**src/rtl/fetch_pc_unit_pkg.sv**
```systemverilog
// Shared types for the fetch PC unit: FSM states, next-PC select codes
// and a saturating counter helper used when FETCH_PERF_CNT_EN is set.
package fetch_pc_unit_pkg;

    localparam int PC_W = 16;
    localparam logic [PC_W-1:0] RESET_PC_DEF = 16'h0000;

    typedef enum logic [1:0] {
        S_REQ  = 2'd0,
        S_RESP = 2'd1,
        S_OUT  = 2'd2
    } state_e;

    typedef enum logic [1:0] {
        NPC_HOLD   = 2'd0,
        NPC_STEP   = 2'd1,
        NPC_BRANCH = 2'd2
    } npc_sel_e;

    function automatic logic [15:0] sat_inc(input logic [15:0] v);
        return (v == 16'hFFFF) ? v : v + 16'd1;
    endfunction

endpackage

```
**src/rtl/fetch_pc_unit_next_pc.sv**
```systemverilog
// Next fetch-PC select: hold, sequential step or branch redirect.
module fetch_pc_unit_next_pc
    import fetch_pc_unit_pkg::*;
#(
    parameter logic [PC_W-1:0] PC_STEP = 16'd1
) (
    input  npc_sel_e        sel_i,
    input  logic [PC_W-1:0] pc_i,
    input  logic [PC_W-1:0] branch_addr_i,
    output logic [PC_W-1:0] pc_o
);

    always_comb begin
        pc_o = pc_i;
        unique case (sel_i)
            NPC_STEP:   pc_o = pc_i + PC_STEP;
            NPC_BRANCH: pc_o = branch_addr_i;
            default:    pc_o = pc_i;
        endcase
    end

endmodule

```
**src/rtl/fetch_pc_unit.sv**
```systemverilog
// PC / instruction-fetch stage: req/gnt+rvalid fetch, valid/ready to decode.
// Optional saturating perf counters behind FETCH_PERF_CNT_EN.
module fetch_pc_unit
    import fetch_pc_unit_pkg::*;
#(
    parameter logic [PC_W-1:0] RESET_PC = RESET_PC_DEF,
    parameter logic [PC_W-1:0] PC_STEP  = 16'd1,
    parameter int              INSTR_W  = 16
) (
    input  logic               clk,
    input  logic               rst_n,
    input  logic               branch_en,
    input  logic [PC_W-1:0]    branch_addr,
    output logic               imem_req,
    output logic [PC_W-1:0]    imem_addr,
    input  logic               imem_gnt,
    input  logic               imem_rvalid,
    input  logic [INSTR_W-1:0] imem_rdata,
    output logic               instr_valid,
    input  logic               instr_ready,
    output logic [INSTR_W-1:0] instr_out,
    output logic [PC_W-1:0]    pc_current
`ifdef FETCH_PERF_CNT_EN
    ,
    output logic [15:0]        perf_fetched,
    output logic [15:0]        perf_flushed
`endif
);

    state_e               state_q;
    logic [PC_W-1:0]      fetch_pc_q;
    logic [PC_W-1:0]      fetch_pc_d;
    logic [PC_W-1:0]      pc_cur_q;
    logic [INSTR_W-1:0]   instr_q;
    logic                 drop_q;
    npc_sel_e             npc_sel;

    logic st_legal;
    assign st_legal = (state_q == S_REQ) || (state_q == S_RESP)
                   || (state_q == S_OUT);

    always_comb begin
        npc_sel = NPC_HOLD;
        if (st_legal && branch_en)
            npc_sel = NPC_BRANCH;
        else if (state_q == S_OUT && instr_ready)
            npc_sel = NPC_STEP;
    end

    fetch_pc_unit_next_pc #(
        .PC_STEP(PC_STEP)
    ) u_next_pc (
        .sel_i        (npc_sel),
        .pc_i         (fetch_pc_q),
        .branch_addr_i(branch_addr),
        .pc_o         (fetch_pc_d)
    );

    logic leave_out;
    logic discard;
    assign leave_out = (state_q == S_OUT) && (branch_en || instr_ready);
    assign discard   = (state_q == S_RESP) && imem_rvalid
                    && (drop_q || branch_en);

    always_ff @(posedge clk) begin
        if (!rst_n) begin
            state_q    <= S_REQ;
            fetch_pc_q <= RESET_PC;
            pc_cur_q   <= RESET_PC;
            instr_q    <= '0;
            drop_q     <= 1'b0;
        end else begin
            fetch_pc_q <= fetch_pc_d;
            unique case (state_q)
                S_REQ: begin
                    if (imem_gnt) begin
                        state_q <= S_RESP;
                        drop_q  <= branch_en;
                    end
                end
                S_RESP: begin
                    if (imem_rvalid) begin
                        drop_q <= 1'b0;
                        if (discard) begin
                            state_q <= S_REQ;
                        end else begin
                            instr_q  <= imem_rdata;
                            pc_cur_q <= fetch_pc_q;
                            state_q  <= S_OUT;
                        end
                    end else if (branch_en) begin
                        drop_q <= 1'b1;
                    end
                end
                S_OUT: begin
                    if (leave_out) state_q <= S_REQ;
                end
                default: state_q <= S_REQ;
            endcase
        end
    end

`ifdef FETCH_PERF_CNT_EN
    logic [15:0] fetched_q;
    logic [15:0] flushed_q;

    always_ff @(posedge clk) begin
        if (!rst_n) begin
            fetched_q <= '0;
            flushed_q <= '0;
        end else begin
            if (leave_out) fetched_q <= sat_inc(fetched_q);
            if (discard)   flushed_q <= sat_inc(flushed_q);
        end
    end

    assign perf_fetched = fetched_q;
    assign perf_flushed = flushed_q;
`endif

    // Request and valid are masked during the reset cycle itself.
    assign imem_req    = rst_n && (state_q == S_REQ);
    assign imem_addr   = fetch_pc_q;
    assign instr_valid = rst_n && (state_q == S_OUT);
    assign instr_out   = instr_q;
    assign pc_current  = pc_cur_q;

endmodule

```
**config.mk**
```make
export PLATFORM = asap7
export DESIGN_NAME = fetch_pc_unit
export DESIGN_NICKNAME = d
export VERILOG_FILES = /design/src/rtl/fetch_pc_unit_pkg.sv /design/src/rtl/fetch_pc_unit_next_pc.sv /design/src/rtl/fetch_pc_unit.sv
export SDC_FILE = /design/constraint.sdc
export NUM_CORES = 1
export LEC_CHECK = 0
export BUFFER_PORTS_ARGS = -buffer_cell BUFx2_ASAP7_75t_R
export CORE_ASPECT_RATIO = 1.5
export CORE_MARGIN = 1
export CORE_UTILIZATION = 30
export CORNER = BC
export CTS_BUF_LIST = BUFx16f_ASAP7_75t_R
export DETAILED_ROUTE_END_ITERATION = 10
export HOLD_SLACK_MARGIN = 3.0
export PLACE_DENSITY = 0.58
export SETUP_SLACK_MARGIN = 5.0
export SLEW_MARGIN = 10
export SYNTH_ARGS = -nofsm -noshare
export SYNTH_HDL_FRONTEND = slang
export SYNTH_HIERARCHICAL = 1
export SYNTH_MINIMUM_KEEP_SIZE = 0
export SYNTH_SLANG_ARGS = --single-unit
```
**constraint.sdc**
```tcl
# times in ps, capacitances in fF
create_clock -name clk -period 300 [get_ports clk]
set_clock_uncertainty 15 [all_clocks]
set_input_delay 75 -clock clk [delete_from_list [all_inputs] [get_ports clk]]
set_output_delay 75 -clock clk [all_outputs]
set_load 1 [all_outputs]
```
==> metrics.md, run 1 <==
| Metric | Value |
|---|---|
| Antenna-violating nets left | 0 |
| Cells after synthesis | 328 |
| Via density per instance | 5.839 |
| Die extent in y | 16.10 microns |
| F_max | 4009 MHz |
| Clock root buffer | BUFx16f |
| Critical path endpoint category | flip-flop |
| Worst R2R Start | state_q[1]$_SDFFE_PN0P_ |
| Yosys warning count | 33 |
| Cts repair resizes | 0 |
| H-tree levels | 2 |
| Seq. cell area | 14.87 sq um |
| Critical R2R Capture | imem_addr[14]$_SDFF_PN0_ |
| Footprint of the multi-input gates | 19.97 sq um |
| Detailed Place HPWL | about 650 microns |
| CTS buffer count | 5 |
| GRT Overall Usage | 0.05759 |
| CP delay by family, top | simple AND/OR/NAND/NOR gates |
| Vias | between 3k and 4k |
| Leakage | between 30 and 40 nW |
| Setup crit start kind | input pin |
| VDD IR max | between 4 and 5 mV |
| FF-to-FF path depth | 8 |
| Die W | 11.40 microns |
| Slew @ Worst Pin | approximately 76 ps |
| RePlAce Congestion | 0.5377 |
| Yosys reg bits | 51 |
| Final setup violation count | 0 |
| Req. time, crit path | 312 ps |
| Slowest-stage cell, CP | AND4x1 |
| TritonCTS Sinks | 51 |
| First-pass GRT wire length | 1352 microns |
| Synth Flop Type | DFFHQNx1 |
| Power consumption | around 660 uW |
| Synth Net Count | 366 |
| Area after DPL | 47.94 sq um |
| Worst-skew pair later-pin latency | around 33 ps |
| Worst Hold Launch | state_q[1]$_SDFFE_PN0P_ |
| DR WL/cell | approximately 1.7 microns |
| Clk pin slew, worst setup/hold paths | 10 ps |
| Post-Syn Area | 39.76 sq um |
| Rows | 51 |
| Cell mode on critical path | AND4x1 |
| Clock Path Buffers | 2 |
| Final WL | 864 microns |
| Cells on Worst Hold Path | 1 |
| Area Overhead vs Synth | 25.04% |
| WP data arrival | 261 ps |
| Initial core utilization | 0.3091 |
| Final hold violations | 0 |
| Sequential area share after synthesis | 0.3740 |
| # port buffers | 87 |
| Finished Cell Area | 49.72 sq um |
| Crit path cell chain | BUFx2, INVx1, AND4x1, BUFx6f, AND4x1, AND4x1, NOR2x1, AO221x1, AND2x2 |
| Final WS setup | 50.57 ps |
| Vias in the first global route | 2,856 |
| Run status | finished, final reports clean |
| Tcrit/Tclk final | 0.8314 |
| Slew Limit Fails | 0 |
| Io pins | 88 |
| WHS Endpoint | state_q[0]$_SDFFE_PN0P_ |
| Slowest stage delay, CP | between 20 and 30 ps |
| Setup bufs post-CTS | 0 |
| Synth cell types | 33 |
| R2r setup slk | 52 ps |
| CTS tree | done |
| Power Density | 13,180 mW/mm^2 |
| Top fanout value on the critical path | 27 |
| Proportion of layout cells with a drive suffix above 1 | 0.4673 |
| Core area | 128.6 sq um |
| Async SR Flop Fraction | 0 |
| 1st-iter DRT viols | 118 |
| Final Critical Period | 249.4 ps |
| Rel. slew slack | 0.7635 |
| RSZ-0062 raised after global routing | no |
| Final Util | 0.3865 |
| CP bufs+invs | 3 |
| Diode count | 0 |
| Global route overflow | 0 |
| Post-Syn Area per Cell | between 0.1 and 0.15 sq um |
| Setup TNS | 0 ps |
| Critical path class | input pin to flip-flop |
| Nets | 450 |
| Pin count of the biggest net entering global routing | between 40 and 50 |
| HP Class | flip-flop to flip-flop |
| Pre-CTS setup slack | 21.33 ps |
| DRC | 0 |
| Filler cell count | about 660 |
| Hold Buf Count CTS | 0 |
| Number of max-cap violations | 0 |
| Total die area | 183.5 sq um |
| DR pass1 iterations | 3 |
-- cell usage after synthesis, types with 3 or more instances --
library cell / instances / area [sq um]
INVx1: 65 / 2.843
DFFHQNx1: 51 / 14.87
NAND2x1: 42 / 3.674
OA211x2: 39 / 4.549
AND2x2: 33 / 2.887
AND3x1: 13 / 1.137
AND4x1: 10 / 1.021
AO21x1: 9 / 0.7873
BUFx2: 9 / 0.6561
AOI21x1: 8 / 0.9331
OR3x1: 5 / 0.4374
XNOR2x2: 5 / 0.8019
NOR2x1: 4 / 0.3499
AND5x1: 3 / 0.3499
AO221x1: 3 / 0.4374
BUFx12f: 3 / 0.7873
BUFx3: 3 / 0.2624
OA21x2: 3 / 0.3062
XOR2x2: 3 / 0.4811
-- registers in the layout, summed over array words and instances (netlist names) --
signal	count
drop_q	1
state_q	2
imem_addr	16
instr_out	16
pc_current	16
-- how the worst max path moves through the flow --
stage / start / to / slack (ps) / depth (start not counted)
3_3_place_gp: branch_en / imem_addr[15]$_SDFF_PN0_ / 22 / 10
6_report: branch_en / imem_addr[14]$_SDFF_PN0_ / 51 / 9
2_1_floorplan: branch_en / imem_addr[13]$_SDFF_PN0_ / 39 / 8
3_5_place_dp: branch_en / imem_addr[15]$_SDFF_PN0_ / 21 / 10
4_1_cts: branch_en / imem_addr[14]$_SDFF_PN0_ / 56 / 9
5_1_grt: state_q[1]$_SDFFE_PN0P_ / imem_addr[14]$_SDFF_PN0_ / 47 / 8
-- power breakdown --
part | total, mW | leakage (nW) | switching [mW] | internal [mW]
clock network | 0.255 | 1.73 | 0.0995 | 0.155
registers | 0.285 | 8.33 | 0.00834 | 0.276
logic | 0.116 | 21.7 | 0.0554 | 0.0605
total | 0.655 | 31.8 | 0.163 | 0.492
-- layout by cell type (no fill, tap or decap), types with 2 or more instances in the layout --
master	count
NOR2x1	4
OA211x2	39
BUFx16f	5
NAND2x1	42
AND4x1	10
AO21x1	9
OAI21x1	2
XNOR2x2	5
BUFx2	87
AOI21x1	8
BUFx6f	4
AND4x2	2
OR3x1	5
BUFx3	3
AND2x2	33
AND3x1	13
AND5x1	3
DFFHQNx1	51
OA21x2	3
INVx2	3
INVx1	65
AO221x1	3
XOR2x2	3
-- through the flow --
stage | std cells | hold WS [ps]
after CTS | 515 | 40.22
after global placement | 507 | 41.16
final | 515 | 41.18
after global routing | 515 | 42.51
after detailed placement | 507 | 40.68
after floorplan | 328 | 36.83
-- layout make-up --
cell class	count	share of cell area
Tap cell	102	0.05982
Timing Repair Buffer	94	0.1446
Clock buffer	5	0.03226
Inverter	66	0.05894
Clock inverter	3	0.003519
Sequential cell	51	0.2991
Multi-Input combinational cell	194	0.4018
-- routing by layer --
layer	vias to the layer above	global-route usage	wire length [microns]
M4	50	0.01810	68
M7	-	0	0
M2	1561	0.1185	325
M5	0	0.02739	53
M6	0	0	0
M3	156	0.1165	417
M1	1240	-	-
-- kinds of logic after synthesis --
| logic type | share of synthesized area |
|---|---|
| flip-flops | 0.3740 |
| XOR/XNOR | 0.03667 |
| buffers and inverters | 0.1239 |
| AND/OR/NAND/NOR | 0.2725 |
| AO/OA/AOI/OAI | 0.1929 |
No activity file was read; power rests on OpenSTA's default activity.
==> run 2: changes to the inputs <==
==> constraint.sdc (replaced) <==
# times in ps, capacitances in fF
create_clock -name clk -period 255 [get_ports clk]
set_clock_uncertainty 15 [all_clocks]
set_input_delay 63.75 -clock clk [delete_from_list [all_inputs] [get_ports clk]]
set_output_delay 63.75 -clock clk [all_outputs]
set_load 1 [all_outputs]
==> run 2 against run 1 <==
Effect of this change: final area rose by 1.3%; setup slack got worse by 20 ps; first-iteration DRC count is 35% lower; combinational power rose by 22%; sequential share of layout area fell by 0.40 points; die area is the same; global-route usage grew 0.17 points; critical path depth is 2 lower; final cell count is 1.4% higher; sequential power rose by 17%; sequential cell count is the same; largest power group unchanged.
==> metrics.md, run 2 (synthesis results as in run 1) <==
| Metric | Value |
|---|---|
| Run status | finished, final reports clean |
| Most common cell after layout, fill and taps aside | BUFx2 |
| Area Overhead vs Synth | 26.73% |
| Clk pin slew, worst setup/hold paths | 9 ps (about the same) |
| F_max | 4457 MHz |
| Rows | 51 (unchanged) |
| Cells on Worst Hold Path | 2 (+1) |
| Core area | 128.6 sq um (unchanged) |
| Final hold violations | 0 (unchanged) |
| WP data arrival | 233 ps (-28 ps) |
| Vias | 3,035 (+0.93%) |
| HP Class | input pin to flip-flop |
| H-tree levels | 2 (unchanged) |
| GR Layer Usage M4 | 0.01742 (-0.0006787) |
| # port buffers | 87 (unchanged) |
| Worst R2R Start | state_q[1]$_SDFFE_PN0P_ |
| Final Critical Period | 224.3 ps |
| Cts repair resizes | 0 (unchanged) |
| Antenna-violating nets left | 0 (unchanged) |
| First-pass GRT wire length | 1390 microns (+2.8%) |
| Critical path endpoint category | flip-flop |
| CTS buffer count | 5 (unchanged) |
| M2 Usage GRT | 0.1212 (+0.002694) |
| Global route overflow | 0 (unchanged) |
| Hold Buf Count CTS | 0 (unchanged) |
| 1st-iter DRT viols | 77 (-35%) |
| Critical R2R Capture | imem_addr[13]$_SDFF_PN0_ |
| WHS Endpoint | instr_out[15]$_SDFFE_PN0P_ |
| GRT Overall Usage | 0.05927 (+0.001679) |
| DRC | 0 (unchanged) |
| Setup TNS | 0 ps (unchanged) |
| Setup crit start kind | flip-flop |
| Number of max-cap violations | 0 (unchanged) |
| Leakage | 32.56 nW (+2.4%) |
| Setup bufs post-CTS | 0 (unchanged) |
| Pre-CTS setup slack | -1.688 ps (-23.02 ps) |
| Area after DPL | 48.55 sq um (+1.3%) |
| Power consumption | 783.1 uW (+20%) |
| Rel. slew slack | 0.7655 (+0.002079) |
| Filler cell count | 669 (+1.8%) |
| Critical path class | flip-flop to flip-flop |
| Io pins | 88 (unchanged) |
| Final WS setup | 30.65 ps (-19.92 ps) |
| Proportion of layout cells with a drive suffix above 1 | 0.4762 (+0.008878) |
| Slew @ Worst Pin | 75.03 ps (-0.6653 ps) |
| Tcrit/Tclk final | 0.8798 |
| DR WL/cell | 1.676 microns (about the same) |
| RSZ-0062 raised after global routing | no |
| Total die area | 183.5 sq um (unchanged) |
| CTS tree | done |
| FF-to-FF path depth | 7 (-1) |
| R2r setup slk | 31 ps (-21 ps) |
| Crit path cell chain | INVx4, AND4x1, AND4x2, AND5x1, XOR2x1, AO21x2, AND2x2 |
| Nets | 457 (+1.6%) |
| Die W | 11.40 microns (unchanged) |
| Initial core utilization | 0.3091 (unchanged) |
| Req. time, crit path | 264 ps (-48 ps) |
| Slew Limit Fails | 0 (unchanged) |
| Finished Cell Area | 50.39 sq um (+1.3%) |
| Slowest stage delay, CP | 44 ps (+16 ps) |
| Detailed Place HPWL | 669.5 microns (+2.7%) |
| Gr busiest metal | M3 |
| VDD IR max | 5.547 mV (+35%) |
| Vias in the first global route | 2,916 (+2.1%) |
| Pin count of the biggest net entering global routing | 48 (+2.1%) |
| Commonest non-fill, non-tap cells in the layout | BUFx2 (87), INVx1 (65), DFFHQNx1 (51), NAND2x1 (42), OA211x2 (39) |
| Clock root buffer | BUFx16f |
| RePlAce Congestion | 0.5367 (-0.19%) |
| Via density per instance | 5.814 (-0.42%) |
| Die extent in y | 16.10 microns (unchanged) |
| Final hold slack | 37.10 ps (-4.083 ps) |
| Power Density | 15,540 mW/mm^2 (+18%) |
| Diode count | 0 (unchanged) |
| Worst Hold Launch | imem_rdata[15] |
| Final setup violation count | 0 (unchanged) |
| Final WL | 875 microns (+1.3%) |
| Worst-skew pair later-pin latency | 33 ps (about the same) |
| Slowest-stage cell, CP | DFFHQNx1 |
| TritonCTS Sinks | 51 (unchanged) |
| M3 Use GR | 0.1228 (+0.006345) |
| DR pass1 iterations | 4 (+1) |
| Top fanout value on the critical path | 6 (-78%) |
| Clock Path Buffers | 2 (unchanged) |
-- run 2: critical path: cells and delay by family, from the launching register on --
| family | cells | cell delay, ps |
|---|---|---|
| AND/OR/NAND/NOR | 4 | 110 |
| flip-flops | 1 | 44 |
| AO/OA/AOI/OAI | 1 | 16 |
| XOR/XNOR | 1 | 16 |
| buffers and inverters | 1 | 11 |
-- run 2: power breakdown --
part	leakage (nW)	total, mW	internal, mW	switching, mW
clock	1.79	0.308	0.185	0.123
sequential	8.33	0.333	0.325	0.00819
combinational	22.4	0.141	0.0739	0.0675
-- run 2: final cells by class --
type                       count  area, sq um  share of cell area
inverter                      66        2.931             0.05816
sequential                    51        14.87              0.2951
clock inverter                 3       0.2333            0.004630
clock buffer                   5        1.604             0.03183
tap                          102        2.974             0.05903
multi-input combinational    194        19.97              0.3964
timing repair buffer         101        7.800              0.1548
-- run 2: how the worst max path moves through the flow --
stage | cells past startpoint | startpoint | end
3_5_place_dp | 8 | branch_en | imem_addr[13]$_SDFF_PN0_
6_report | 7 | state_q[1]$_SDFFE_PN0P_ | imem_addr[13]$_SDFF_PN0_
2_1_floorplan | 8 | branch_en | imem_addr[13]$_SDFF_PN0_
4_1_cts | 7 | state_q[1]$_SDFFE_PN0P_ | imem_addr[13]$_SDFF_PN0_
5_1_grt | 7 | state_q[1]$_SDFFE_PN0P_ | imem_addr[13]$_SDFF_PN0_
3_3_place_gp | 8 | branch_en | imem_addr[13]$_SDFF_PN0_
-- run 2: per-layer routing --
metal | wire length (microns) | share of wire | vias up
M5 | 54 | 0.062 | 0
M2 | 330 | 0.38 | 1587
M6 | 0 | 0 | 0
M7 | 0 | 0 | -
M4 | 59 | 0.067 | 51
M3 | 431 | 0.49 | 143
M1 | - | - | 1254
-- run 2: metrics by stage --
stage / util / instances
2_1_floorplan: - / 328
3_3_place_gp: 0.3774 / 514
3_5_place_dp: 0.3774 / 514
4_1_cts: 0.3917 / 522
5_1_grt: 0.3917 / 522
6_report: 0.3917 / 522
==> run 3: changes to the inputs <==
--- a/config.mk
+++ b/config.mk
@@ -5,6 +5,7 @@
 export SDC_FILE = /design/constraint.sdc
 export NUM_CORES = 1
 export LEC_CHECK = 0
+export ABC_AREA = 1
 export BUFFER_PORTS_ARGS = -buffer_cell BUFx2_ASAP7_75t_R
 export CORE_ASPECT_RATIO = 1.5
 export CORE_MARGIN = 1
==> run 3 against run 2 <==
Effect of this change: maximum frequency fell by 1.6%; global-route usage fell by 0.30 points; highest routed layer unchanged; area after synthesis rose by 10%; core utilization fell by 1.1 points; combinational power fell by 9.9%; final cell count rose by 8.2%; final area rose by 8.4%; count of clock-buffer cells in the layout did not move; die area rose by 8.6%.
==> metrics.md, run 3 <==
| Metric | Value |
|---|---|
| Vias | 3,013 (-0.72%) |
| Final Critical Period | 228.0 ps (+3.636 ps) |
| Nets | 494 (+8.1%) |
| Final hold slack | 28.61 ps (-8.489 ps) |
| CTS buffer count | 5 (unchanged) |
| Seq. cell area | 14.87 sq um (unchanged) |
| Clk pin slew, worst setup/hold paths | 10 ps (about the same) |
| HP Class | flip-flop to flip-flop |
| Pre-CTS setup slack | 16.45 ps (+18.14 ps) |
| Critical path class | flip-flop to flip-flop |
| Cts repair resizes | 0 (unchanged) |
| Power Density | 13,980 mW/mm^2 (-10%) |
| 1st-iter DRT viols | 27 (-65%) |
| Footprint of the multi-input gates | 24.13 sq um (+21%) |
| WP data arrival | 242 ps (+9 ps) |
| Most common cell after layout, fill and taps aside | BUFx2 |
| Sequential area share after synthesis | 0.3394 (-0.03460) |
| Rows | 54 (+5.9%) |
| Most frequent cell after synthesis | INVx1 |
| Hold Buf Count CTS | 0 (unchanged) |
| Initial core utilization | 0.3058 (-0.003322) |
| DR WL/cell | 1.545 microns (-7.8%) |
| Worst-skew pair later-pin latency | 33 ps (about the same) |
| Synth cell types | 26 (-21%) |
| DRC | 0 (unchanged) |
| Largest family of logic cells by synthesized area | simple AND/OR/NAND/NOR gates |
| Critical path endpoint category | flip-flop |
| Commonest cells in the netlist | INVx1 (70), DFFHQNx1 (51), OAI21x1 (49) |
| Proportion of layout cells with a drive suffix above 1 | 0.3851 (-0.09107) |
| Slowest-stage cell, CP | DFFHQNx1 |
| H-tree levels | 2 (unchanged) |
| Number of max-cap violations | 0 (unchanged) |
| F_max | 4386 MHz (-1.6%) |
| DR pass1 iterations | 4 (unchanged) |
| Clock root buffer | BUFx16f |
| Share of Yosys cell area claimed by the top area cell type | 0.3394 (-0.03460) |
| Commonest non-fill, non-tap cells in the layout | BUFx2 (87), INVx1 (70), DFFHQNx1 (51), OAI21x1 (49), AND2x2 (42) |
| Rel. slew slack | 0.7782 (+0.01269) |
| Synth Net Count | 406 (+11%) |
| Synth area leader | DFFHQNx1 |
| Xor/xnor cell area share of the yosys netlist | 0.02230 (-0.01437) |
| Pin count of the biggest net entering global routing | 34 (-29%) |
| CTS tree | done |
| Run status | finished, final reports clean |
| Placed instance count | 557 (+8.4%) |
| Die W | 11.87 microns (+4.1%) |
| GRT Overall Usage | 0.05622 (-0.003047) |
| Yosys warning count | 33 (unchanged) |
| CP bufs+invs | 3 (+2) |
| Setup crit start kind | flip-flop |
| Slew @ Worst Pin | 70.97 ps (-4.061 ps) |
| Die extent in y | 16.80 microns (+4.4%) |
| Vias in the first global route | 3,089 (+5.9%) |
| Diode count | 0 (unchanged) |
| Clock Path Buffers | 2 (unchanged) |
| Final cell count without fillers | 565 (+8.2%) |
| Async SR Flop Fraction | 0 (unchanged) |
| Setup bufs post-CTS | 0 (unchanged) |
| CP delay by family, top | simple AND/OR/NAND/NOR gates |
| First-pass GRT wire length | 1411 microns (+1.5%) |
| RePlAce Congestion | 0.4976 (-7.3%) |
| Io pins | 88 (unchanged) |
| Synth top area cells | DFFHQNx1 (34%), OAI21x1 (13%), AND2x2 (8.4%) |
| Req. time, crit path | 269 ps (+6 ps) |
| Tcrit/Tclk final | 0.8941 (+0.01426) |
| Filler cell count | 740 (+11%) |
| Setup TNS | 0 ps (unchanged) |
| Cells after synthesis | 368 (+12%) |
| Detailed Place HPWL | 709.7 microns (+6.0%) |
| Total die area | 199.4 sq um (+8.6%) |
| Final setup violation count | 0 (unchanged) |
| Via density per instance | 5.333 (-8.3%) |
| Area Overhead vs Synth | 24.63% |
| Final WS setup | 27.01 ps (-3.637 ps) |
| Adder-cell area share of the yosys netlist | 0 (unchanged) |
| VDD IR max | 4.793 mV (-14%) |
| # port buffers | 87 (unchanged) |
| Post-Syn Area | 43.81 sq um (+10%) |
| Synth Flop Type | DFFHQNx1 |
| Top fanout value on the critical path | 16 (+10) |
| Compound-Gate Fraction of Synth Area | 0.2556 (+0.06269) |
| Post-Syn Area per Cell | 0.1191 sq um (-1.8%) |
| Final Util | 0.3811 (-0.01065) |
| Final WL | 873 microns (-0.23%) |
| Yosys reg bits | 51 (unchanged) |
| Slew Limit Fails | 0 (unchanged) |
| Antenna-violating nets left | 0 (unchanged) |
| RSZ-0062 raised after global routing | no |
| Core area | 143.3 sq um (+11%) |
| Slowest stage delay, CP | 47 ps (+2 ps) |
| Crit path cell chain | INVx2, NOR2x1, AND3x1, INVx2, NOR2x2, NOR2x2, AO22x1, INVx1, OAI21x1, AND2x2 |
| Global route overflow | 0 (unchanged) |
| TritonCTS Sinks | 51 (unchanged) |
| Final hold violations | 0 (unchanged) |
| Leakage | 34.16 nW (+4.9%) |
| Simple-Gate Fraction of Synth Area | 0.2729 (+0.0004180) |
## run 3: cells by family (layout without fill, tap and decap cells)
family                 count (synthesis)  after routing
buffers and inverters                 90            179
flip-flops                            51             51
AND/OR/NAND/NOR                      126            126
XOR/XNOR                               6              6
AO/OA/AOI/OAI                         95             95
## run 3: area by class of cell
class | instances | area share
Multi-Input combinational cell | 227 | 0.4419
Sequential cell | 51 | 0.2724
Timing Repair Buffer | 98 | 0.1348
Inverter | 73 | 0.05928
Tap cell | 108 | 0.05768
Clock buffer | 5 | 0.02937
Clock inverter | 3 | 0.004539
## run 3: final timing paths
path	start	slack (ps)	endpoint	cells past startpoint
min reg2reg	instr_out[5]$_SDFFE_PN0P_	29	instr_out[5]$_SDFFE_PN0P_	3
min	instr_out[5]$_SDFFE_PN0P_	29	instr_out[5]$_SDFFE_PN0P_	3
max reg2reg	state_q[0]$_SDFFE_PN0P_	27	imem_addr[11]$_SDFF_PN0_	10
max	state_q[0]$_SDFFE_PN0P_	27	imem_addr[11]$_SDFF_PN0_	10
## run 3: per-layer routing
| metal | track usage | wire length [microns] | up-vias |
|---|---|---|---|
| M1 | - | - | 1309 |
| M2 | 0.1034 | 303 | 1538 |
| M3 | 0.1224 | 459 | 116 |
| M4 | 0.01785 | 55 | 50 |
| M5 | 0.02883 | 54 | 0 |
| M6 | 0 | 0 | 0 |
| M7 | 0 | 0 | - |
## run 3: worst reg2reg max path: cells and delay by family, from the launching register on
kind	cells	stage delay, ps
simple gates	5	89
flops	1	47
buf+inv	3	37
compound gates	2	36
## run 3: metrics by stage
stage               area (sq um)  power, mW
floorplan                  43.81     0.4274
global placement           52.75     0.4616
detailed placement         52.75     0.4626
CTS                        54.60     0.7719
global route               54.60     0.7858
finish                     54.60     0.7631
## run 3: power by group
part	switching, mW	internal (mW)	total (mW)
sequential	0.00586	0.320	0.326
combinational	0.0714	0.0556	0.127
clock	0.125	0.186	0.310
total	0.202	0.561	0.763
